## src/rtl/pearson_check.sv

```systemverilog
// Receive-side Pearson hash checker: recomputes an 8-bit Pearson hash over the
// payload of each frame and compares it with the trailing hash byte.
module pearson_check #(
  parameter int MAX_LEN = 64
) (
  input  logic       clk_i,
  input  logic       reset_i,
  input  logic [7:0] data_i,
  input  logic       valid_i,
  input  logic       last_i,
  output logic       ready_o,
  output logic       done_o,
  output logic       match_o,
  output logic       len_err_o,
  output logic [7:0] hash_o,
  output logic [7:0] len_o
);

  localparam logic [7:0] MAX_LEN_B = 8'(MAX_LEN);

  typedef enum logic [1:0] {IDLE, ACC, REPORT} state_t;

  state_t     state_q, state_d;
  logic [7:0] h_p0, h_d;
  logic [7:0] cnt_p0, cnt_d;
  logic       ovf_p0, ovf_d;
  logic       rep_load;
  logic       accept;

  logic       match_p1, len_err_p1;
  logic [7:0] hash_p1, len_p1;

  // Fixed permutation T[i] = (167*i + 13) mod 256; 167 is odd, so it is a bijection.
  function automatic logic [7:0] pearson_t(input logic [7:0] idx);
    logic [15:0] prod;
    prod = 16'(idx) * 16'd167 + 16'd13;
    return prod[7:0];
  endfunction

  function automatic logic [7:0] sat_inc(input logic [7:0] c);
    return (c == 8'hFF) ? c : c + 8'd1;
  endfunction

  assign ready_o = (state_q != REPORT);
  assign done_o  = (state_q == REPORT);
  assign accept  = valid_i & ready_o;

  always_comb begin
    state_d  = state_q;
    h_d      = h_p0;
    cnt_d    = cnt_p0;
    ovf_d    = ovf_p0;
    rep_load = 1'b0;
    case (state_q)
      IDLE: begin
        if (accept) begin
          if (last_i) begin
            rep_load = 1'b1;
            state_d  = REPORT;
          end else begin
            h_d     = pearson_t(data_i);
            cnt_d   = 8'd1;
            ovf_d   = 1'b0;
            state_d = ACC;
          end
        end
      end
      ACC: begin
        if (accept) begin
          if (last_i) begin
            rep_load = 1'b1;
            state_d  = REPORT;
          end else begin
            h_d   = pearson_t(h_p0 ^ data_i);
            cnt_d = sat_inc(cnt_p0);
            if (cnt_p0 == MAX_LEN_B) ovf_d = 1'b1;
          end
        end
      end
      REPORT: begin
        h_d     = 8'd0;
        cnt_d   = 8'd0;
        ovf_d   = 1'b0;
        state_d = IDLE;
      end
      default: state_d = IDLE;
    endcase
  end

  // Stage p0: frame accumulation state
  always_ff @(posedge clk_i or posedge reset_i) begin
    if (reset_i) begin
      state_q <= IDLE;
      h_p0    <= 8'd0;
      cnt_p0  <= 8'd0;
      ovf_p0  <= 1'b0;
    end else begin
      state_q <= state_d;
      h_p0    <= h_d;
      cnt_p0  <= cnt_d;
      ovf_p0  <= ovf_d;
    end
  end

  // Stage p1: verdict registers, loaded only on the edge entering REPORT
  always_ff @(posedge clk_i or posedge reset_i) begin
    if (reset_i) begin
      match_p1   <= 1'b0;
      len_err_p1 <= 1'b0;
      hash_p1    <= 8'd0;
      len_p1     <= 8'd0;
    end else if (rep_load) begin
      match_p1   <= (data_i == h_p0) & ~ovf_p0;
      len_err_p1 <= ovf_p0;
      hash_p1    <= h_p0;
      len_p1     <= cnt_p0;
    end
  end

  assign match_o   = match_p1;
  assign len_err_o = len_err_p1;
  assign hash_o    = hash_p1;
  assign len_o     = len_p1;

endmodule

```

## config.mk

```make
export PLATFORM = ihp-sg13g2
export DESIGN_NAME = pearson_check
export DESIGN_NICKNAME = d
export VERILOG_FILES = /design/src/rtl/pearson_check.sv
export SDC_FILE = /design/constraint.sdc
export NUM_CORES = 1
export LEC_CHECK = 0
export BUFFER_PORTS_ARGS = -buffer_cell sg13g2_buf_2
export CAP_MARGIN = 20
export CORE_UTILIZATION = 60
export CTS_CLUSTER_SIZE = 5
export DETAILED_ROUTE_END_ITERATION = 6
export PLACE_DENSITY = 0.82
export SETUP_SLACK_MARGIN = 0.05
export SLEW_MARGIN = 5
export SYNTH_ARGS = -nofsm -noshare
export SYNTH_HDL_FRONTEND = slang
export SYNTH_SLANG_ARGS = --single-unit
```

## constraint.sdc

```tcl
create_clock -name clk_i -period 1.65 [get_ports clk_i]
set_input_delay 0.0825 -clock clk_i [delete_from_list [all_inputs] [get_ports clk_i]]
set_output_delay 0.0825 -clock clk_i [all_outputs]
set_load 0.01 [all_outputs]
```

# After elaboration in Yosys (flattened, before gate mapping)
# Index checks and enable logic that the tools add are counted.
# word_totals
reg_bits	37
latch_bits	0
mem_bits_rw	0
romBits	0
input_bits	12
output_inout_bits	20
wordCells	62
memories	0
# op_classes
n_addsub	3
mul	2
div	0
magnitude_cmp	0
eq_ne	13
shift	0
muxes	25
bitwise_logic	4
reduce_logical	7
# ops
op	count
8-bit two-way mux	9
8-bit case mux with 3 select lines	2
8-bit by 4-bit adder with 8-bit output, second input constant	2
8-bit by 8-bit multiplier with 8-bit output, second input constant	2
2-bit inequality test, second input constant	8
6-bit AND reduction	2
8-bit by 1-bit adder with 8-bit output, second input constant	1
8-bit by 7-bit equality test with 1-bit output, second input constant	1
8-bit equality test	1
8-bit equality test, second input constant	1
1-bit two-way mux	8
2-bit two-way mux	4
8-bit XOR	1
5-bit AND reduction	1
2-bit case mux with 2 select lines	1
1-bit case mux with 3 select lines	1
3-bit AND reduction	1
3-bit nonzero test	1
1-bit AND	2
2-bit by 1-bit equality test with 1-bit output, second input constant	1
2-bit equality test, second input constant	1
2-bit zero test	1
2-bit OR reduction	1
1-bit NOT	1

# Depth between registers and ports, before layout
# Gate-level depths: netlist of run 1.
# depth
depth_word	6
ltp_mapped	11
mapped_depth_nobuf	9

# Least setup slack after synthesis of run 1
# No wires, ideal clock.
# synth_timing
kind	reg-to-reg
start	register h_p0[2]
end	register h_p0[7]
setup_time_ns	0.119
arrival_time_ns	1.315
required_ns	1.531
slack_ns	0.216
path_stages_with_launch	11
n_path_buf	1
period_less_slack_ns	1.434
path_cell_list	dfrbpq_1 buf_8 xnor2_1 a21oi_1 nor3_1 nor3_2 o21ai_1 o21ai_1 nand4_1 xnor2_1 a21o_1
# synth_between
elab_chain_len	6
# synth_lines
element	line	source
from (decl)	24	logic [7:0] h_p0, h_d;
from (signal assigned)	94	h_p0 <= 8'd0;
from (signal assigned)	99	h_p0 <= h_d;
8-bit XOR	74	h_d = pearson_t(h_p0 ^ data_i);
8-bit by 8-bit multiplier with 8-bit output	36	prod = 16'(idx) * 16'd167 + 16'd13;
8-bit by 4-bit adder with 8-bit output	36	
8-bit two-way mux	70	if (last_i) begin
8-bit two-way mux	69	if (accept) begin
8-bit case mux with 3 select lines	54	case (state_q)
# Every way passes these cells. The select of a mux whose other input is x is not followed.
# A chain may end at the register's enable or synchronous reset.

# Final worst setup path of run 1
# layout_timing
start	register h_p0[0]
end	register h_p0[7]
# The elaborated chain is that of the path after synthesis.

==> reports/summary.md, run 1 <==
Routability-driven placement finished with a final weighted congestion of 0.479. The setup violation total in the final timing report was 0; the clock latency at the later pin of the worst-skew pair was 220 ps. After clock tree synthesis, the clock-pin slew on the worst setup and hold paths is 50 ps. The logs give 0 for the number of max-slew violations in the final report and 10,500 um for the routed wire length. The complex-gate fraction of the synthesized area was 17.2%. The cell row count is 23. Worst min-delay path category: in2reg. Data arrival time of the worst path: 1700 ps. The share of cell area taken by muxes after synthesis was 6.82%. For the number of synthesis warnings, the log shows 1. The count of unresolved DRC violations after routing came out at 0. The most numerous cell on the critical path was o21ai_1. The worst voltage drop across the vdd grid came out at 4.85 mV. Walking the worst path, the cells encountered are xor2_1, buf_1, buf_1, nand4_1, o21ai_1, nor2_2, o21ai_1, o21ai_1, nand4_1, xnor2_1, a21o_1.

The setup slack after placement is -19.1 ps, and the number of instances in the synthesized netlist is 350. For the routed via count, the log shows 2,864. From left edge to right edge, the die measures 127 um.

The run gives 9 as the number of clock buffers inserted by TritonCTS. Summing internal, switching and leakage power gives 3.55 mW. The simple-gate portion of the synthesized area was 21.9%; the number of failing hold endpoints at the final stage was 0.

The cell at the root of the clock tree was buf_4. The flow inserted 0 tap cells. In this run the cell area measured after placement is 5450 um^2. Based on the critical path, the design can be clocked at up to 0.633 GHz. In this run the worst path has a maximum fanout of 4. The number of buffers and inverters on the critical path is 2.

The floorplan step set the die height to 127 um. The proportion of power drawn by the clock network came out at 11.3%. The clock period minus worst slack was 1580 ps; the max-fanout violation count was 0. Across every metal layer, demand over resource in global routing totals 8.69%. In the finished design, the share of the clock period the worst path needs comes to 95.7%. For this design the static power due to leakage is 160 nW. The library cell used most frequently in the layout, excluding fill and tap cells, is buf_1.

Final antenna-violating net count: 0. Dividing the detail-routed wire length by the instance count gives 23.7 um. Category of the most critical setup path: reg2reg. The switching power was 1.19 mW; the initial core utilization was 63.8%.

TritonCTS built the clock tree. In the post-synthesis netlist, the biggest area contributors are dfrbpq_1 (36%), xnor2_1 (9.4%), o21ai_1 (7.3%). Power spread over the standard cell area amounts to 609 nW/um^2.

Detailed routing placed a total of 857 um of wire on Metal4. Number of antenna violations at the first check in global routing: 0. Max-cap violations in this run came to 0.

For this design, the CTS-stage hold fixing added 0 buffers. The mapped netlist covers 5080 um^2. The Metal3 routed wirelength was 4460 um. The floorplan step defined a core boundary enclosing 7970 um^2. The proportion of layout cells with a drive suffix above 1 was 13.9%. The slew at the pin with the worst max-slew slack works out to 338 ps. The total of flip-flops plus latches after synthesis works out to 37. The number of detailed-routing iterations run before antenna repair came out at 4. The run finished with clean final reports.

Measured against its own limit, the worst slew margin works out to 86.5%. Portion of the post-synthesis area used by sequential elements: 35.7%. The tools report the kind of capture point of the worst setup path as a register.

The mean instance size in the synthesized netlist was 14.5 um^2. The slowest cell on the critical path was dfrbpq_2. Compared with the post-synthesis result, the final layout area differs by 14.9%. STA classifies the critical path startpoint as a register.

The synthesized netlist net count is 362, and the number of buffers between clock root and the deepest sink is 2. Count of nets after finishing: 456. The portion of total power attributed to combinational logic came out at 42.9%.

After synthesis, the largest family of logic cells by area is simple AND/OR/NAND/NOR gates. Summing all non-filler instances in the final layout gives an area of 5840 um^2. The wire-length estimate of the detail-placed layout is 7690 um. The via count of the first global-routing pass was 2,692. Across the routed clock network, the largest skew measured is 8.92 ps. The count of routing violations after the opening detailed-route iteration is 246. Counting every sink on the clock net gives 37. The synthesized netlist devotes 12.9% of its cell area to XOR and XNOR gates. The largest net degree at the start of global routing is 9, and the via density per instance is 6.44. The run gives 16,100 um^2 as the full die area. Summed over its instances, the top area cell type makes up 35.7% of the synthesized netlist area. During placement, the flow inserted port buffers numbering 31. Sequential cells burn 45.9% of the power.

For the worst setup path, the data required time is 1770 ps. Leaving out fill and tap cells, the most frequent cells in the layout are buf_1 (60), nor2_1 (41), o21ai_1 (41). The global-route congestion overflow total is 0. The minimum setup slack in the final design is 70.3 ps.

The antenna cell count was 0. Top routing layer in use: Metal4. The tightest hold path in the finished design has a slack of 74.1 ps. On the worst path, the slowest cell contributes a delay of 210 ps. In the final timing run, aggregate negative setup slack is 0 ps. The tools report the total internal power as 2.36 mW.

The first global-routing pass estimated 16,100 um of wire. Net switching is 33.5% of the power. The detailed router put a total of 5230 um of wire on Metal2.

dfrbpq_1 takes more of the synthesized area than any other cell. Broken down by cell family, the worst path's largest delay share belongs to compound AO/OA/AOI/OAI gates. The H-tree was split into 3 levels.

The logs give 32 for the count of different cell masters after synthesis and 32 for the top-level I/O count.
## stage by stage
stage / utilization, % / std cells
after floorplan: - / 350
after global placement: 68.4 / 404
after detailed placement: 68.4 / 404
after CTS: 70.9 / 423
after global routing: 73.3 / 445
final: 73.3 / 445
## cell type report
| class | instances | area, um^2 |
|---|---|---|
| multi-input cells | 282 | 3000 |
| fillers | 403 | 2130 |
| flip-flops and latches | 37 | 1820 |
| repair buffers | 100 | 798 |
| clock buffers | 9 | 131 |
| inverters | 14 | 76.2 |
| clock inverters | 3 | 16.3 |
## worst register-to-register path, stage by stage (launching register included)
cell,delay (ps)
dfrbpq_2,210
xor2_1,140
buf_1,120
buf_1,80
nand4_1,50
o21ai_1,100
nor2_2,80
o21ai_1,120
o21ai_1,120
nand4_1,180
xnor2_1,160
a21o_1,130
## per-layer routing
| layer | global-route usage, % | vias to the layer above |
|---|---|---|
| Metal1 | - | 1438 |
| Metal2 | 22.4 | 1270 |
| Metal4 | 0.265 | 0 |
| Metal3 | 13.2 | 156 |
| Metal5 | 0 | - |
## flip-flops by register name, indices dropped and copies added, names as in the netlist
| register | cells |
|---|---|
| state_q | 2 |
| cnt_p0 | 8 |
| ovf_p0 | 1 |
| hash_o | 8 |
| h_p0 | 8 |
| len_err_o | 1 |
| match_o | 1 |
| len_o | 8 |
## cell families after synthesis
kind of cell	Yosys count
multiplexers	19
AO/OA/AOI/OAI	89
AND/OR/NAND/NOR	129
flip-flops	37
XOR/XNOR	45
buffers and inverters	31
## final timing paths
check / start / endpoint / slack [ps] / cells past startpoint
worst min-delay path: valid_i / state_q[0]$_DFFE_PP0P_ / 70 / 3
worst max-delay path: h_p0[0]$_DFFE_PP0P_ / h_p0[7]$_DFFE_PP0P_ / 70 / 11
min in group asynchronous: reset_i / hash_o[2]$_DFFE_PP0P_ / 120 / 2
max in group asynchronous: reset_i / match_o$_DFFE_PP0P_ / 990 / 4
worst max register to register: h_p0[0]$_DFFE_PP0P_ / h_p0[7]$_DFFE_PP0P_ / 70 / 11
worst min register to register: match_o$_DFFE_PP0P_ / match_o$_DFFE_PP0P_ / 300 / 2
## repair_timing
action	CTS	global route
setup endpoints to repair	2	4
gates resized for setup	0	8
pin swaps	5	16
setup buffers	7	22
## synth_stat cells
cell type  instances
dfrbpq_1          37
or3_1              1
nand4_1            6
nor3_1            12
nor4_1             5
nand2_1           26
a21oi_1           27
nand3_1           15
buf_1              8
a21o_1             8
inv_1             14
nand3b_1           2
nand2b_1           8
and4_1             2
buf_4              2
xor2_1            12
o21ai_1           41
and2_1             4
nand2_2            1
nor3_2             1
xnor2_1           33
and3_1             1
nor2_2             2
a22oi_1            9
a21oi_2            1
buf_2              3
nor2_1            42
mux2_2             1
mux2_1            18
or4_1              1
buf_8              4
a221oi_1           3
## power groups by stage
stage	Sequential, mW	Clock [mW]	Combinational (mW)
final	1.63	0.400	1.52
after global routing	1.65	0.451	1.66
after CTS	1.63	0.406	1.37
after detailed placement	1.64	0	1.34
after global placement	1.64	0	1.31
after floorplan	1.62	0	0.985
No activity file was read; power rests on OpenSTA's default activity.
==> run 2, diff against run 1 <==
--- a/config.mk
+++ b/config.mk
@@ -7,10 +7,13 @@
 export LEC_CHECK = 0
 export BUFFER_PORTS_ARGS = -buffer_cell sg13g2_buf_2
 export CAP_MARGIN = 20
-export CORE_UTILIZATION = 60
+export CORE_UTILIZATION = 61
+export CTS_BUF_LIST = sg13g2_buf_2
 export CTS_CLUSTER_SIZE = 5
 export DETAILED_ROUTE_END_ITERATION = 6
-export PLACE_DENSITY = 0.82
+export GPL_TIMING_DRIVEN = 0
+export PLACE_DENSITY = 0.83
+export RECOVER_POWER = 25
 export SETUP_SLACK_MARGIN = 0.05
 export SLEW_MARGIN = 5
 export SYNTH_ARGS = -nofsm -noshare
==> run 2 against run 1 <==
Net effect: design area grew 2.9%; core utilization grew 2.9 points; wire length grew 7.0%; power shrank 0.12%; combinational power grew 8%; count of clock-buffer cells in the layout is the same; cell count grew 2.0%; first-iteration DRC count shrank 2.0%; critical path depth grew 1.
==> reports/summary.md, run 2 (synthesized netlist as in run 1, its figures left out) <==
The flow ran to the end, and the final reports show no timing, DRC or antenna violations. The tools report the sum of net half-perimeters after detailed placement as 7880 um (+2.5%). The logs give 32 (unchanged) for the top-level I/O count and 5.87 mV (+21%) for the worst voltage drop across the vdd grid. The routed wire length came out at 11,300 um (+7.0%). Category of the most critical setup path: reg2reg. The tools report the global-route usage over all layers as 9.17% (+0.48 points).

The via count of the first global-routing pass is 2,704 (+0.45%). The run gives 0 (unchanged) as the count of inserted tapcells. The final antenna-violating net count was 0 (unchanged). The proportion of layout cells with a drive suffix above 1 was 15.4% (+1.5 points); the clock latency at the later pin of the worst-skew pair was 240 ps (+20 ps).

The number of clock buffers inserted by TritonCTS is 9 (unchanged), and the Metal3 routed wirelength is 4880 um (+9.2%). Largest fanout of any net on the critical path: 7 (+3). The library cells used most frequently in the layout, excluding fill and tap cells, are buf_1 (61), buf_2 (46), nor2_1 (42).

For the number of antenna violations at the first check in global routing, the log shows 0 (unchanged). The fraction of the cycle the final worst path needs was 98.1% (+2.3 points); the total core area was 7890 um^2 (-1.0%). The level count of the clock H-tree was 3 (unchanged); the area growth from synthesis to layout was 18.2%. For the number of buffers between clock root and the deepest sink, the log shows 2 (unchanged). The max-fanout violation count is 0 (unchanged). The count of routing violations after the opening detailed-route iteration came out at 241 (-2.0%). The tools report the count of unresolved DRC violations after routing as 0 (unchanged). The power density over the cells is 591 nW/um^2 (-2.9%). The die outline height was 126 um (-0.60%). The cell leakage power is 153 nW (-3.9%). Setup repair after global routing could not meet its margin everywhere. The number of detailed-routing iterations run before antenna repair is 4 (unchanged), and the clock-pin slew on the worst setup and hold paths is 60 ps (about the same). The logs give 0.180% (-0.085 points) for the fraction of Metal4 tracks used by global routing and 15,900 um^2 (-1.2%) for the full die area.

The run gives 0 (unchanged) as the antenna cell count. Global-route congestion overflow total: 0 (unchanged). For the count of nets after finishing, the log shows 465 (+2.0%). The post-route core utilization is 76.1% (+2.9 points), and the average wire per standard cell is 24.9 um (+4.9%).

The slew at the pin with the worst max-slew slack was 337 ps (-0.946 ps). The initial core utilization was 64.4% (+0.67 points); the minimum setup slack in the final design was 31.6 ps (-38.7 ps). The largest net degree at the start of global routing was 9 (unchanged); the Metal2 wire length was 5390 um (+3.1%). The root buffer cell chosen for the clock tree is buf_2. Layer with the highest usage after global routing: Metal2. For the setup slack after placement, the log shows -217 ps (-198 ps).

The die span in x is 126 um (-0.60%). The min-delay analysis places its worst path in the category in2reg. The routed via count came out at 3,010 (+5.1%). The clock period minus worst slack was 1620 ps (+38.7 ps); the number of failing hold endpoints at the final stage was 0 (unchanged).

For the data required time of the critical path, the log shows 1780 ps (about the same). The setup violation total in the final timing report is 0 (unchanged), and the data arrival time of the worst path is 1750 ps (+50 ps). The weighted congestion reported at the end of routability-driven placement was 0.483 (+0.92%); the TritonCTS sink count was 37 (unchanged).

The wire length on Metal4 was 1010 um (+18%). TritonCTS built the clock tree. The post-route worst hold slack is 60.3 ps (-13.8 ps), and the via density per instance is 6.63 (+3.0%).

For the number of hold-repair buffers added at the cts stage, the log shows 0 (unchanged). The routing usage on Metal2 is 23.0% (+0.67 points), and the max-slew headroom at the worst pin is 86.6% (about the same). The number of max-slew violations in the final report came out at 0 (unchanged). The cell row count was 23 (unchanged). The reg-to-reg setup timing slack came out at 30 ps (-40 ps). The logs give 14.5% (+1.3 points) for the Metal3 capacity usage during global routing and 0.618 GHz (-2.4%) for the maximum clock frequency. The number of buffer cells added on primary ports was 29 (-6.5%).

The run gives 0 ps (unchanged) as the sum of negative setup slack. The tools report the launching element type of the critical path as a register. The tools report the number of max-capacitance violations reported as 0 (unchanged). The library cell used most frequently in the layout, excluding fill and tap cells, is buf_1. Clock skew: 7.21 ps (-1.71 ps). The worst setup path is captured at a register.

The total design power is 3.55 mW (-0.12%). The wire length of the first global-routing pass came out at 16,800 um (+4.3%).
run 2: changes by cell type in the layout (fill, tap and decap cells not counted), sizes merged:
cell,before,now
buf,109,118
run 2: path summary, 6_finish.rpt:
path / cells past startpoint / end / from
min in group asynchronous: 3 / len_o[7]$_DFFE_PP0P_ / reset_i
setup / recovery: 12 / h_p0[7]$_DFFE_PP0P_ / h_p0[1]$_DFFE_PP0P_
max in group asynchronous: 4 / len_o[3]$_DFFE_PP0P_ / reset_i
setup reg to reg: 12 / h_p0[7]$_DFFE_PP0P_ / h_p0[1]$_DFFE_PP0P_
hold reg to reg: 2 / match_o$_DFFE_PP0P_ / match_o$_DFFE_PP0P_
hold / removal: 3 / state_q[0]$_DFFE_PP0P_ / valid_i
run 2: worst max-delay path, cell delays in order (launching register included):
cell and delay [ps]:
dfrbpq_2 200, buf_8 80, buf_16 70, xnor2_1 110
buf_8 100, nand2_1 70, a21oi_1 70, nor3_2 150
o21ai_1 110, o21ai_1 110, nand4_1 160, xnor2_1 150
a21o_1 130
run 2: what timing repair did:
item | 4_1_cts | 5_1_grt
setup endpoints to repair | 4 | 3
hold endpoints to repair | 0 | 0
setup buffers | 8 | 31
gates resized for setup | 11 | 8
pin swaps | 8 | 16
run 2: metrics by stage:
stage | instances | instance area [um^2]
floorplan | 350 | 5080
global placement | 379 | 5350
detailed placement | 403 | 5520
CTS | 423 | 5730
global route | 454 | 6010
finish | 454 | 6010
run 2: final cells by class:
| type | instances | area (um^2) |
|---|---|---|
| multi-input combinational | 282 | 3000 |
| fill | 361 | 1880 |
| sequential | 37 | 1820 |
| timing repair buffer | 92 | 804 |
| buffer | 17 | 210 |
| clock buffer | 9 | 81.6 |
| inverter | 14 | 76.2 |
| clock inverter | 3 | 16.3 |
run 2: report_power, final:
part	switching, mW	internal [mW]
registers	0.111	1.50
logic	0.892	0.744
clock network	0.193	0.113
total	1.20	2.35
run 2: per-layer routing:
metal | up-vias | part of all wire [%]
Metal4 | 2 | 9.0
Metal1 | 1455 | -
Metal2 | 1388 | 48
Metal5 | - | 0.080
Metal3 | 165 | 43
==> run 3, diff against run 2 <==
--- a/config.mk
+++ b/config.mk
@@ -7,12 +7,12 @@
 export LEC_CHECK = 0
 export BUFFER_PORTS_ARGS = -buffer_cell sg13g2_buf_2
 export CAP_MARGIN = 20
-export CORE_UTILIZATION = 61
+export CORE_UTILIZATION = 55
 export CTS_BUF_LIST = sg13g2_buf_2
 export CTS_CLUSTER_SIZE = 5
 export DETAILED_ROUTE_END_ITERATION = 6
 export GPL_TIMING_DRIVEN = 0
-export PLACE_DENSITY = 0.83
+export PLACE_DENSITY = 0.79
 export RECOVER_POWER = 25
 export SETUP_SLACK_MARGIN = 0.05
 export SLEW_MARGIN = 5
==> constraint.sdc (replaced) <==
create_clock -name clk_i -period 1.3 [get_ports clk_i]
set_input_delay 0.065 -clock clk_i [delete_from_list [all_inputs] [get_ports clk_i]]
set_output_delay 0.065 -clock clk_i [all_outputs]
set_load 0.01 [all_outputs]
==> run 3 against run 2 <==
Net effect: the flow now finishes with violations (negative setup slack); sequential power up 26%; clock power up 53%; highest routed layer unchanged; register-to-register slack worse by 400 ps; count of clock-buffer cells in the layout up 4; sequential share of layout area down 1.2 points; critical path type unchanged; hold slack worse by 25 ps; wire length up 3.0%; largest power group unchanged; fmax down 3.2%; combinational power up 37%.
==> reports/summary.md, run 3 (synthesized netlist as in run 1, its figures left out) <==
The signal on the critical path passes through buf_8, xnor2_1, buf_1, a22oi_1, o21ai_1, nor2_2, o21ai_1, o21ai_1, nand4_1, xnor2_1, a21o_1. The level count of the clock H-tree is 3 (unchanged). The count of unresolved DRC violations after routing came out at 0 (unchanged). The via density per instance is 6.37 (-3.8%). The full die area was 17,200 um^2 (+7.8%). For the data arrival time of the worst path, the log shows 1810 ps (+60 ps). The number of antenna violations at the first check in global routing was 0 (unchanged); the clock period minus worst slack was 1670 ps (+53.5 ps). The maximum clock frequency came out at 0.598 GHz (-3.2%). The area growth from synthesis to layout works out to 23.0%. The logs give 87.3% (+0.68 points) for the max-slew headroom at the worst pin and 69.2% (-6.9 points) for the post-route core utilization.

The tools report the count of nets after finishing as 482 (+3.7%). For the data required time of the critical path, the log shows 1440 ps (-340 ps). Total placed cells including tap cells: 403 (unchanged). The endpoint of the lowest-slack register-to-register path is h_p0[7]$_DFFE_PP0P_. The final design area excluding fillers was 6250 um^2 (+4.1%); the count of inserted tapcells was 0 (unchanged).

Startpoint of the tightest hold check path: valid_i. Placed cell area: 5530 um^2 (+0.20%). The tightest min-delay check is of the in2reg type. The number of detailed-routing iterations run before antenna repair was 4 (unchanged); the clock latency at the later pin of the worst-skew pair was 250 ps (about the same). Most numerous cell on the critical path: o21ai_1. The worst voltage drop across the vdd grid was 7.14 mV (+22%); the largest fanout of any net on the critical path was 6 (-1).

The number of buffer cells added on primary ports is 29 (unchanged). The run finished, with violations left. The launching element type of the critical path was a register. The library cell used most frequently in the layout, excluding fill and tap cells, is buf_1. The path with the worst hold slack has its endpoint at state_q[0]$_DFFE_PP0P_.

Worst reg-to-reg path cell count: 11 (-1). The tools report the minimum setup slack in the final design as -372 ps (-403 ps). Category of the most critical setup path: reg2reg. The gate family responsible for the most delay along the worst path is compound AO/OA/AOI/OAI gates.

The proportion of layout cells with a drive suffix above 1 came out at 21.9% (+6.5 points). The TritonCTS sink count came out at 37 (unchanged). The logs give 11,600 um (+3.0%) for the routed wire length and 0 (unchanged) for the number of max-capacitance violations reported.

The logs give -370 ps (-400 ps) for the reg-to-reg setup timing slack and 4.73 mW (+33%) for the total design power. The logs give 0 (unchanged) for the antenna cell count and 25 (+8.7%) for the cell row count. The tools report the cell at the root of the clock tree as buf_2. The number of cells on the worst hold path is 3 (unchanged).

Setup repair after global routing could not meet its margin everywhere. The via count of the first global-routing pass is 2,830 (+4.7%). The largest net degree at the start of global routing is 9 (unchanged), and the slew at the pin with the worst max-slew slack is 320 ps (-17.1 ps). The logs give 424 (+17%) for the final-layout fill cell count and 216 nW (+40%) for the cell leakage power.

The number of buffer and inverter instances along the worst setup path was 2 (-1); the post-route non-filler standard cell count was 475 (+4.6%). The delay of the slowest cell on the worst path works out to 200 ps (about the same). The final reports fail on negative setup slack. The routed via count is 3,028 (+0.60%). The run gives 0 (unchanged) as the global-route congestion overflow total. The count of routing violations after the opening detailed-route iteration is 251 (+4.1%), and the die span in x is 131 um (+3.8%). The power density over the cells is 758 nW/um^2 (+28%). The run gives 0 (unchanged) as the final antenna-violating net count. The worst register-to-register path begins at h_p0[2]$_DFFE_PP0P_.

For the top-level I/O count, the log shows 32 (unchanged). TritonCTS built the clock tree. The number of clock buffers inserted by TritonCTS is 9 (unchanged). The clock-pin slew on the worst setup and hold paths is 70 ps (about the same), and the initial core utilization is 56.3% (-8.1 points). The total core area was 9030 um^2 (+14%). The weighted congestion reported at the end of routability-driven placement is 0.466 (-3.6%), and the number of max-slew violations in the final report is 0 (unchanged). The run gives 1820 um^2 (unchanged) as the area used by sequential logic in the layout. In the layout the commonest cells are buf_1 (66), buf_2 (62), o21ai_1 (41). The tools report the max-fanout violation count as 0 (unchanged). The die outline height works out to 131 um (+3.8%). The fraction of the cycle the final worst path needs works out to 129% (+31 points). The slowest cell on the critical path was nand4_1.

The sum of net half-perimeters after detailed placement is 7970 um (+1.2%). Area of combinational cells with multiple inputs: 3080 um^2 (+2.8%). The number of failing hold endpoints at the final stage came out at 0 (unchanged). The average wire per standard cell was 24.5 um (-1.5%); the global-route usage over all layers was 8.90% (-0.27 points). Kind of capture point of the worst setup path: a register.

The run gives 17,700 um (+5.4%) as the wire length of the first global-routing pass. The number of buffers between clock root and the deepest sink came out at 2 (unchanged). The run gives 4 (+4) as the setup violation total in the final timing report. The run gives 18.8 ps (+11.6 ps) as the clock skew.
## run 3: cell types whose count changed in the layout (fill, tap and decap cells not counted), moves of 5 or more
cell,before,now
nand2_2,2,8
nand2_1,25,19
buf_2,46,62
buf_1,61,66
## run 3: layer usage
metal / wire [um] / GRT usage, % / vias up / part of all wire, %
Metal5: 8 / 0 / - / 0.069
Metal1: - / - / 1492 / -
Metal4: 924 / 0.276 / 2 / 7.9
Metal3: 4920 / 12.9 / 169 / 42
Metal2: 5780 / 23.9 / 1365 / 50
## run 3: through the flow
stage          setup WS [ps]  hold slack [ps]  setup TNS [ps]
2_1_floorplan           -108              194            -108
3_3_place_gp            -357              274           -1180
3_5_place_dp            -563              288           -2240
4_1_cts                 -278             24.9            -745
5_1_grt                 -440             18.1           -1560
6_report                -372             35.0           -1140
## run 3: report_power, final
part | switching, mW | internal [mW]
Combinational | 1.22 | 1.02
Sequential | 0.135 | 1.90
Clock | 0.265 | 0.202
## run 3: how the worst max path moves through the flow
stage | endpoint | slack, ps | startpoint | depth (start not counted)
after global routing | h_p0[7]$_DFFE_PP0P_ | -440 | h_p0[2]$_DFFE_PP0P_ | 11
after global placement | h_p0[7]$_DFFE_PP0P_ | -360 | h_p0[2]$_DFFE_PP0P_ | 10
after detailed placement | h_p0[7]$_DFFE_PP0P_ | -560 | h_p0[1]$_DFFE_PP0P_ | 11
after CTS | h_p0[7]$_DFFE_PP0P_ | -280 | h_p0[1]$_DFFE_PP0P_ | 12
after floorplan | h_p0[7]$_DFFE_PP0P_ | -110 | h_p0[2]$_DFFE_PP0P_ | 10
final | h_p0[7]$_DFFE_PP0P_ | -370 | h_p0[2]$_DFFE_PP0P_ | 11
## run 3: worst min-delay path, stage by stage
cell,delay (ps)
buf_2,70
o21ai_1,90
nor2_1,30
## run 3: what timing repair did
action,CTS,global route
hold buffers,0,0
endpoints found under the setup margin,20,22
gates resized for setup,25,22
setup buffers,27,32
pin swaps,19,26
## run 3: cell type report
class,instances,share of cell area (%)
plain buffers,17,3.37
multi-input cells,282,49.3
clock inverters,3,0.261
repair buffers,109,14.8
inverters,14,1.25
clock buffers,13,1.89
flip-flops and latches,37,29.1
